### config.mk
export PLATFORM = ihp-sg13g2
export DESIGN_NAME = memory_cycle
export DESIGN_NICKNAME = d
export VERILOG_FILES = /design/src/rtl/memory_cycle.sv
export SDC_FILE = /design/constraint.sdc
export NUM_CORES = 1
export LEC_CHECK = 0
export ABC_CLOCK_PERIOD_IN_PS = 800
export BUFFER_PORTS_ARGS = -buffer_cell sg13g2_buf_2
export CORE_MARGIN = 20
export CORE_UTILIZATION = 41
export DETAILED_ROUTE_END_ITERATION = 8
export PLACE_DENSITY = 0.84
export SLEW_MARGIN = 20
export SYNTH_ARGS = -nofsm -noshare
export SYNTH_HDL_FRONTEND = slang
export SYNTH_SLANG_ARGS = --single-unit
### constraint.sdc
create_clock -name clk -period 0.8 [get_ports clk]
set_input_delay 0.16 -clock clk [delete_from_list [all_inputs] [get_ports clk]]
set_output_delay 0.16 -clock clk [all_outputs]
set_load 0.05 [all_outputs]
### src/rtl/memory_cycle.sv
// MEM stage of the RV32I pipeline: issues the data-memory access over req/ack,
// stalls upstream while it is outstanding and drives the MEM/WB register.
// Optional access timeout with a sticky error flag: define DMEM_TIMEOUT_EN.
module memory_cycle #(
  parameter int TIMEOUT_CYCLES = 255
) (
  input  logic        clk,
  input  logic        rst,
  input  logic        RegWriteM,
  input  logic        MemWriteM,
  input  logic [1:0]  ResultSrcM,
  input  logic [4:0]  RdM,
  input  logic [31:0] ALUResultM,
  input  logic [31:0] WriteDataM,
  input  logic [31:0] PcPlus4M,
  output logic        dmem_req,
  output logic        dmem_we,
  output logic [31:0] dmem_addr,
  output logic [31:0] dmem_wdata,
  input  logic [31:0] dmem_rdata,
  input  logic        dmem_ack,
  output logic        StallM,
  output logic        RegWriteW,
  output logic [1:0]  ResultSrcW,
  output logic [4:0]  RdW,
  output logic [31:0] ALUResultW,
  output logic [31:0] ReadDataW,
  output logic [31:0] PcPlus4W,
  output logic        MemErrW
);

  typedef enum logic [0:0] {
    ST_IDLE = 1'b0,
    ST_BUSY = 1'b1
  } state_t;

  state_t      r_state;
  state_t      w_state_nxt;
  logic        w_access;
  logic        w_stall;
  logic        w_capture;
  logic        w_use_rdata;
  logic        w_abort;
  logic        w_timeout_hit;
  logic [1:0]  w_result_src;

  logic        r_regwrite;
  logic [1:0]  r_result_src;
  logic [4:0]  r_rd;
  logic [31:0] r_alu_result;
  logic [31:0] r_read_data;
  logic [31:0] r_pc_plus4;

  // A store takes precedence over a simultaneous load select.
  assign w_access     = MemWriteM | (ResultSrcM == 2'b01);
  assign w_result_src = (ResultSrcM == 2'b11) ? 2'b00 : ResultSrcM;

  // Request and stall are gated by reset so they drop the moment rst falls.
  assign dmem_req   = rst & w_access;
  assign dmem_we    = MemWriteM;
  assign dmem_addr  = ALUResultM;
  assign dmem_wdata = WriteDataM;
  assign StallM     = rst & w_stall;

`ifdef DMEM_TIMEOUT_EN
  localparam int CNT_W = (TIMEOUT_CYCLES > 255) ? 16 : 8;
  localparam logic [CNT_W-1:0] TERM_CNT = CNT_W'(TIMEOUT_CYCLES - 1);

  logic [CNT_W-1:0] r_cnt;
  logic             r_mem_err;

  assign w_timeout_hit = (r_cnt == TERM_CNT);
  assign MemErrW       = r_mem_err;

  // Timeout counter and sticky error flag.
  always_ff @(posedge clk or negedge rst) begin
    if (!rst) begin
      r_cnt     <= {CNT_W{1'b0}};
      r_mem_err <= 1'b0;
    end else begin
      if ((r_state == ST_IDLE) && (w_state_nxt == ST_BUSY)) begin
        r_cnt <= {CNT_W{1'b0}};
      end else if ((r_state == ST_BUSY) && w_stall) begin
        r_cnt <= r_cnt + {{(CNT_W-1){1'b0}}, 1'b1};
      end else begin
        r_cnt <= r_cnt;
      end
      if (w_abort) begin
        r_mem_err <= 1'b1;
      end else begin
        r_mem_err <= r_mem_err;
      end
    end
  end
`else
  logic w_unused_timeout;

  assign w_unused_timeout = (TIMEOUT_CYCLES == 0);
  assign w_timeout_hit    = 1'b0;
  assign MemErrW          = 1'b0;
`endif

  // FSM state register.
  always_ff @(posedge clk or negedge rst) begin
    if (!rst) begin
      r_state <= ST_IDLE;
    end else begin
      r_state <= w_state_nxt;
    end
  end

  // Next state, stall and MEM/WB load decision.
  always_comb begin
    w_state_nxt = r_state;
    w_stall     = 1'b0;
    w_capture   = 1'b0;
    w_use_rdata = 1'b0;
    w_abort     = 1'b0;
    case (r_state)
      ST_IDLE: begin
        if (w_access) begin
          if (dmem_ack) begin
            w_capture   = 1'b1;
            w_use_rdata = ~MemWriteM;
          end else begin
            w_stall     = 1'b1;
            w_state_nxt = ST_BUSY;
          end
        end else begin
          w_capture = 1'b1;
        end
      end
      ST_BUSY: begin
        if (!w_access) begin
          // Only reachable if upstream ignored the stall; recover cleanly.
          w_capture   = 1'b1;
          w_state_nxt = ST_IDLE;
        end else if (dmem_ack) begin
          w_capture   = 1'b1;
          w_use_rdata = ~MemWriteM;
          w_state_nxt = ST_IDLE;
        end else if (w_timeout_hit) begin
          w_abort     = 1'b1;
          w_state_nxt = ST_IDLE;
        end else begin
          w_stall = 1'b1;
        end
      end
      default: begin
        w_state_nxt = ST_IDLE;
      end
    endcase
  end

  // MEM/WB pipeline register; anything not captured becomes a bubble.
  always_ff @(posedge clk or negedge rst) begin
    if (!rst) begin
      r_regwrite   <= 1'b0;
      r_result_src <= 2'b00;
      r_rd         <= 5'd0;
      r_alu_result <= 32'd0;
      r_read_data  <= 32'd0;
      r_pc_plus4   <= 32'd0;
    end else if (w_capture) begin
      r_regwrite   <= RegWriteM;
      r_result_src <= w_result_src;
      r_rd         <= RdM;
      r_alu_result <= ALUResultM;
      r_read_data  <= w_use_rdata ? dmem_rdata : 32'd0;
      r_pc_plus4   <= PcPlus4M;
    end else begin
      r_regwrite   <= 1'b0;
      r_result_src <= 2'b00;
      r_rd         <= 5'd0;
      r_alu_result <= 32'd0;
      r_read_data  <= 32'd0;
      r_pc_plus4   <= 32'd0;
    end
  end

  assign RegWriteW  = r_regwrite;
  assign ResultSrcW = r_result_src;
  assign RdW        = r_rd;
  assign ALUResultW = r_alu_result;
  assign ReadDataW  = r_read_data;
  assign PcPlus4W   = r_pc_plus4;

endmodule
==> impl_metrics.ini, run 1 <==
[clock_network]
clock_sinks = 104
cts_buffers = 17
cts_root_buf = buf_8
htreeDepth = 4
cts_max_path_buffers = 2
clk_pin_slew_ns = 0.03
tritoncts = built

[drt]
via_count = 4207
antenna_left = 0
drc = 0
dr.pass1.iters = 4
drtIter0Drc = 279
viasPerCell = 5.44
routed_wl_mm = 24.6
avgRoutedWirePerCell_um = 31.9

[sta]
rsz0062_at_grt = yes
finalCritPeriodShare = 0.997
finalHoldViolCount = 0
period_minus_slack_ns = 0.798
slew_viol_final = 0
relSlewSlack = 0.889
clock.fmax_mhz = 1250
setup_viol = 0
fanout_violations = 1
tightest_slew_ns = 0.279

[placed_design]
numPortBuffers = 246
place_area_um2 = 11000
dpl.hpwl_mm = 18.3
place.gp.congestion = 0.582

[yosys]
ys_seq_elements = 104
syn_area_um2 = 8720
synth_cell_types = 17
yosysSeqAreaShare = 0.584
avgSynthCellArea_um2 = 17.8
syn_nets = 629
yosysTopAreaCell = dfrbpq_1
ys_warn_count = 1
synth_top_area_frac = 0.584
syn_inst = 489
netlist_top_cells_area = dfrbpq_1, nand2b_1, o21ai_1, buf_1, nand2_1

[power]
power_frac_comb = 0.154
seq_power_share = 0.523
pwr-share-clk = 0.323
p_int_uw = 11300
powerDensity_nw_per_um2 = 1080
p_sw_frac = 0.205
p_switching_uw = 2910
ir_drop_mv = 12.6
p_leak_uw = 0.599

[grt]
grt_pass1_wl_mm = 30.5
first_global_vias = 3789
grt_max_degree = 17
grt-ovfl-total = 0
grt_usage = 0.0818
grt_antenna_before_repair = 0

[setup_path]
worstPathMaxFanout = 4
cp-start-kind = input pin
endpoint_kind = primary output
cp.arrival_ns = 0.64
critPathKind = in2out
required_ns = 0.64

[min_path]
hold_end = ReadDataW[21]
worstHoldPathType = in2reg
hold_start = dmem_rdata[21]
min_path_cells = 3

[floorplanning]
die_h_um = 186
num_rows = 37
coreArea_um2 = 20300
die_area_um2 = 34500
pin_count = 312
dieWidth_um = 186
start_util = 0.429
tapCellCount = 0

[final_layout]
fin_area_um2 = 13200
layout-drive-gt1-share = 0.483
diodes = 0
syn_to_final_growth_pct = 50.9
layout.cells.most_common = buf_2
fin_util = 0.647
layout_common_cells = buf_2, dfrbpq_1, buf_8
fin_nets = 907

[run_status]
status = finished with violations
violations = fanout limit

[flow_run]
maxCapViolations = 0
[state kept, by name, summed over array words and instances (netlist names)]
register / cells
ALUResultW: 32
ResultSrcW: 2
PcPlus4W: 32
RegWriteW: 1
RdW: 5
ReadDataW: 32
[metrics by stage]
stage                     hold WS, ns  cells  power [uW]  setup slack (ns)  TNS [ns]
final                          0.0313    773       14200           0.00247         0
after global routing           0.0196    773       14600           -0.0233    -0.170
after CTS                     0.00129    744       13900           -0.0137   -0.0137
after detailed placement        0.316    719        9340            -0.204     -4.30
after global placement          0.315    718        9300           -0.0613     -2.13
after floorplan                 0.246    489        8720            -0.123    -0.245
[worst max-delay path: stages]
cell and delay, ns:
buf_2 0.07, nand2b_2 0.14, a21oi_1 0.10, buf_2 0.17
[cell type report]
class / instances / area [um^2]
Tie cell: 1 / 7.26
Clock inverter: 8 / 43.5
Clock buffer: 17 / 749
Multi-Input combinational cell: 251 / 2390
Sequential cell: 104 / 5120
Inverter: 35 / 191
Timing Repair Buffer: 357 / 4660
Fill cell: 930 / 7180
[synthesized netlist by cell type (all sizes together)]
cell type  count
nor2b          1
nand2b        74
inv           35
o21ai         70
dfrbpq       104
nand2         70
buf           98
nor2           1
a21oi          3
nor3          32
tielo          1
[worst max path at each step]
stage | start | end | cells past startpoint
3_3_place_gp | ResultSrcM[0] | PcPlus4W[1] | 5
3_5_place_dp | MemWriteM | ReadDataW[30] | 6
5_1_grt | PcPlus4W[16] | PcPlus4W[16] | 1
6_report | ResultSrcM[1] | dmem_req | 4
4_1_cts | ResultSrcM[1] | StallM | 4
2_1_floorplan | ResultSrcM[1] | StallM | 4
[routing by layer]
layer	routed length, um	up-vias	share of wire	global-route usage
Metal1	-	2109	-	-
Metal2	15400	1967	0.63	0.230
Metal3	8260	131	0.33	0.107
Metal4	959	0	0.039	0.00550
Metal5	0	-	0	0
[kinds of logic after synthesis]
group,synth area share
AO/OA/AOI/OAI,0.0759
AND/OR/NAND/NOR,0.196
flip-flops,0.584
other,0.000832
buffers and inverters,0.143
[repair_timing]
item	4_1_cts	5_1_grt
hold endpoints to repair	0	29
hold buffers	0	29
endpoints found under the setup margin	8	71
gates resized for setup	10	130
pin swaps	0	0
setup buffers	0	0
[power groups by stage]
stage | Sequential [uW] | Combinational, uW | Clock (uW)
floorplan | 7930 | 793 | 0
global placement | 7420 | 1890 | 0
detailed placement | 7430 | 1910 | 0
CTS | 7370 | 1930 | 4630
global route | 7420 | 2300 | 4850
finish | 7410 | 2180 | 4580
Note: power is estimated with default switching activity, not from simulation.
==> run 2: changes to the inputs <==
--- a/config.mk
+++ b/config.mk
@@ -7,10 +7,11 @@
 export LEC_CHECK = 0
 export ABC_CLOCK_PERIOD_IN_PS = 800
 export BUFFER_PORTS_ARGS = -buffer_cell sg13g2_buf_2
+export CORE_ASPECT_RATIO = 0.8
 export CORE_MARGIN = 20
 export CORE_UTILIZATION = 41
 export DETAILED_ROUTE_END_ITERATION = 8
-export PLACE_DENSITY = 0.84
+export PLACE_DENSITY = 0.82
 export SLEW_MARGIN = 20
 export SYNTH_ARGS = -nofsm -noshare
 export SYNTH_HDL_FRONTEND = slang
==> run 2 against run 1 <==
Against the previous run:
- the flow still finishes with violations (fanout limit)
- via count shrank 0.76%
- highest routed layer unchanged
- sequential power is essentially flat
- routed wire length fell by 1.5%
- sequential cell count did not move
- critical path depth fell by 3
- combinational power rose by 3%
- count of clock-buffer cells in the layout unchanged
==> impl_metrics.ini, run 2 (synthesized netlist as in run 1, its figures left out) <==
[run_status]
status = finished with violations
violations = fanout limit

[power]
p_leak_uw = 0.598
seq_power_share = 0.523
power_frac_comb = 0.158
powerDensity_nw_per_um2 = 1070
pwr-share-clk = 0.318
p_int_uw = 11300
ir_drop_mv = 17.1
p_sw_frac = 0.202
p_switching_uw = 2880

[clock_network]
cts_max_path_buffers = 2
clk_pin_slew_ns = 0.03
clock_sinks = 104
cts_buffers = 17
htreeDepth = 4
tritoncts = built
cts_root_buf = buf_8
postCtsSetupBuffers = 0

[setup_path]
critPathSlowestCell = dfrbpq_1
cp-start-kind = register
critPathTopFamily = flip-flops
crit_cells = 1
endpoint_kind = primary output
cpPeakStageDelay_ns = 0.18
critPathKind = reg2out
cp.arrival_ns = 0.62
required_ns = 0.64
cp_cell_sequence = buf_2
worstPathMaxFanout = 1
worst-path-buf-inv = 1

[grt]
grt-ovfl-total = 0
grt_usage = 0.0826
grt_max_degree = 17
grt_antenna_before_repair = 0
first_global_vias = 4151
grt_pass1_wl_mm = 31.8

[floorplanning]
die_h_um = 170
coreArea_um2 = 20300
tapCellCount = 0
dieWidth_um = 203
start_util = 0.430
num_rows = 33
die_area_um2 = 34600
pin_count = 312

[placed_design]
place_area_um2 = 11000
place.gp.congestion = 0.600
pre_cts_slack_ns = -0.204
dpl.hpwl_mm = 18.5
numPortBuffers = 246

[final_layout]
fin_area_um2 = 13200
fillers = 906
syn_to_final_growth_pct = 51.9
layout.cells.most_common = buf_2
fin_util = 0.653
diodes = 0
layout-drive-gt1-share = 0.481
fin_nets = 904
layout_common_cells = buf_2, buf_8, dfrbpq_1

[flow_run]
maxCapViolations = 0

[sta]
hold_slack_ns = 0.0268
fanout_violations = 1
rsz0062_at_grt = yes
finalHoldViolCount = 0
period_minus_slack_ns = 0.782
setup_ws_ns = 0.0181
setup_viol = 0
finalCritPeriodShare = 0.977
tightest_slew_ns = 0.187
slew_viol_final = 0
relSlewSlack = 0.925
fin_tns_setup_ns = 0
clock.fmax_mhz = 1280

[drt]
viasPerCell = 5.42
drtIter0Drc = 287
drc = 0
via_count = 4175
dr.pass1.iters = 4
routed_wl_mm = 24.3
avgRoutedWirePerCell_um = 31.5
antenna_left = 0

[min_path]
worstHoldPathType = in2reg
min_path_cells = 3
==> run 2: changes by cell type in the layout (fill, tap and decap cells not counted), sizes merged <==
cell and delta:
buf +3, dlygate4sd3 -6
==> run 2: power by group through the flow <==
stage	registers (uW)	logic [uW]	clock network (uW)
floorplan	7930	793	0
global placement	7420	1860	0
detailed placement	7430	1910	0
CTS	7380	1950	4580
global route	7450	2370	4820
finish	7440	2250	4530
==> run 2: area by class of cell <==
type | count | area (um^2) | share of cell area
sequential | 104 | 5140 | 0.388
timing repair buffer | 354 | 4730 | 0.357
multi-input combinational | 251 | 2390 | 0.180
clock buffer | 17 | 749 | 0.0566
inverter | 35 | 191 | 0.0144
clock inverter | 8 | 43.5 | 0.00329
tie | 1 | 7.26 | 0.000548
==> run 2: worst paths after layout <==
path	from	endpoint	slack [ns]
min	dmem_rdata[0]	ReadDataW[0]	0.03
max	PcPlus4W[26]	PcPlus4W[26]	0.02
max in group asynchronous	rst	ALUResultW[23]	0.35
min in group asynchronous	rst	ResultSrcW[1]	0.09
==> run 2: metal layers <==
| metal | global-route usage | routed length [um] | vias to the layer above |
|---|---|---|---|
| Metal5 | 0 | 0 | - |
| Metal4 | 0.00521 | 1040 | 0 |
| Metal3 | 0.117 | 8830 | 170 |
| Metal2 | 0.223 | 14400 | 1897 |
| Metal1 | - | - | 2108 |
==> run 2: repair_timing <==
action                                 4_1_cts  5_1_grt
endpoints found under the hold margin        0       23
hold buffers                                 0       23
setup endpoints to repair                   22       80
resized for setup                           26      147
==> run 2: stage by stage <==
| step | std cells | total power [uW] |
|---|---|---|
| floorplan | 489 | 8720 |
| global placement | 720 | 9280 |
| detailed placement | 722 | 9340 |
| CTS | 747 | 13900 |
| global route | 770 | 14600 |
| finish | 770 | 14200 |
==> run 3: changes to the inputs <==
--- a/config.mk
+++ b/config.mk
@@ -6,7 +6,7 @@
 export NUM_CORES = 1
 export LEC_CHECK = 0
 export ABC_CLOCK_PERIOD_IN_PS = 800
-export BUFFER_PORTS_ARGS = -buffer_cell sg13g2_buf_2
+export BUFFER_PORTS_ARGS = -buffer_cell sg13g2_buf_1
 export CORE_ASPECT_RATIO = 0.8
 export CORE_MARGIN = 20
 export CORE_UTILIZATION = 41
==> run 3 against run 2 <==
Against the previous run:
- the flow still finishes with violations (fanout limit)
- maximum frequency rose by 0.49%
- critical endpoint is now StallM
- sequential share of layout area rose by 1.5 points
- sequential cell count did not move
- die area did not move
==> impl_metrics.ini, run 3 (synthesized netlist as in run 1, its figures left out) <==
[min_path]
min_path_cells = 3
worstHoldPathType = in2reg

[power]
p_sw_frac = 0.203
ir_drop_mv = 9.30
p_int_uw = 11200
powerDensity_nw_per_um2 = 1110
p_switching_uw = 2860
pwr-share-clk = 0.323
power_frac_comb = 0.151
p_leak_uw = 0.614
power_uw = 14100
seq_power_share = 0.527

[grt]
grtUsagemetal4 = 0.00247
grt-ovfl-total = 0
busiest_layer = Metal2
grt_antenna_before_repair = 0
first_global_vias = 4084
use_metal3 = 0.123
grt_pass1_wl_mm = 31.1
grt_usage = 0.0817
grt_max_degree = 17
use_metal2 = 0.213

[sta]
period_minus_slack_ns = 0.778
slew_viol_final = 0
setup_ws_ns = 0.0219
tightest_slew_ns = 0.252
finalHoldViolCount = 0
relSlewSlack = 0.899
rsz0062_at_grt = yes
fanout_violations = 1
setup_viol = 0
clock.fmax_mhz = 1290
finalCritPeriodShare = 0.973

[setup_path]
endpoint_kind = primary output
worstPathMaxFanout = 4
required_ns = 0.64
cp-start-kind = input pin
critPathKind = in2out
cp.arrival_ns = 0.62

[run_status]
violations = fanout limit
status = finished with violations

[clock_network]
cts_buffers = 17
clock_sinks = 104
tritoncts = built
cts_root_buf = buf_8
clk_pin_slew_ns = 0.03
cts_max_path_buffers = 2
htreeDepth = 4

[floorplanning]
start_util = 0.430
die_h_um = 170
pin_count = 312
num_rows = 33
dieWidth_um = 203
coreArea_um2 = 20300
die_area_um2 = 34600
tapCellCount = 0

[final_layout]
layout_common_cells = buf_1, dfrbpq_1, nand2b_1
layout-drive-gt1-share = 0.296
diodes = 0
syn_to_final_growth_pct = 45.7
fin_nets = 891
layout.cells.most_common = buf_1
fillers = 941

[drt]
antenna_left = 0
viasPerCell = 5.25
drtIter0Drc = 151
avgRoutedWirePerCell_um = 30.0
drc = 0
dr.pass1.iters = 4
routed_wl_mm = 22.7
via_count = 3972

[placed_design]
place.gp.congestion = 0.607
dpl.hpwl_mm = 17.4
pre_cts_slack_ns = -0.160
numPortBuffers = 246

[flow_run]
maxCapViolations = 0
[run 3: cell count changes in the layout (fill, tap and decap cells not counted), sizes merged]
cell,previous run,this run
buf,348,342
dlygate4sd3,23,16
[run 3: final cells by class]
| class | instances | area [um^2] | share of cell area |
|---|---|---|---|
| sequential | 104 | 5120 | 0.403 |
| timing repair buffer | 341 | 4230 | 0.333 |
| multi-input combinational | 251 | 2380 | 0.187 |
| clock buffer | 17 | 749 | 0.0589 |
| inverter | 35 | 191 | 0.0150 |
| clock inverter | 8 | 43.5 | 0.00343 |
| tie | 1 | 7.26 | 0.000571 |
[run 3: final timing paths]
kind	start	endpoint	slack, ns
max in group asynchronous	rst	ALUResultW[21]	0.34
min in group asynchronous	rst	ReadDataW[19]	0.19
min	dmem_rdata[6]	ReadDataW[6]	0.02
max	ResultSrcM[1]	StallM	0.02
[run 3: metal layers]
metal / wire [um] / share of wire
Metal5: 0 / 0
Metal4: 627 / 0.028
Metal3: 9040 / 0.40
Metal2: 13100 / 0.57
[run 3: power groups by stage]
| stage | Clock, uW | Sequential (uW) | Combinational, uW |
|---|---|---|---|
| after floorplan | 0 | 7930 | 793 |
| after global placement | 0 | 7410 | 1730 |
| after detailed placement | 0 | 7420 | 1750 |
| after CTS | 4610 | 7370 | 1890 |
| after global routing | 4800 | 7430 | 2250 |
| final | 4550 | 7420 | 2120 |
[run 3: worst max-delay path, stage by stage]
cell and delay, ns:
buf_1 0.07, nand2b_1 0.13, a21oi_1 0.13, buf_8 0.12
[run 3: what timing repair did]
item | in CTS | in global routing
pin swaps | 0 | 0
setup buffers | 2 | 0
endpoints found under the hold margin | 9 | 7
resized for setup | 136 | 116
endpoints found under the setup margin | 107 | 76
hold buffers | 9 | 7
[run 3: metrics by stage]
step / util / hold slack [ns] / cells / area (um^2) / TNS, ns
after floorplan: - / 0.246 / 489 / 8720 / -0.245
final: 0.626 / 0.0213 / 757 / 12700 / 0
after detailed placement: 0.519 / 0.312 / 714 / 10500 / -9.23
after global routing: 0.626 / 0.00838 / 757 / 12700 / -0.189
after CTS: 0.584 / 0.000371 / 750 / 11900 / 0
after global placement: 0.519 / 0.308 / 712 / 10500 / -9.01
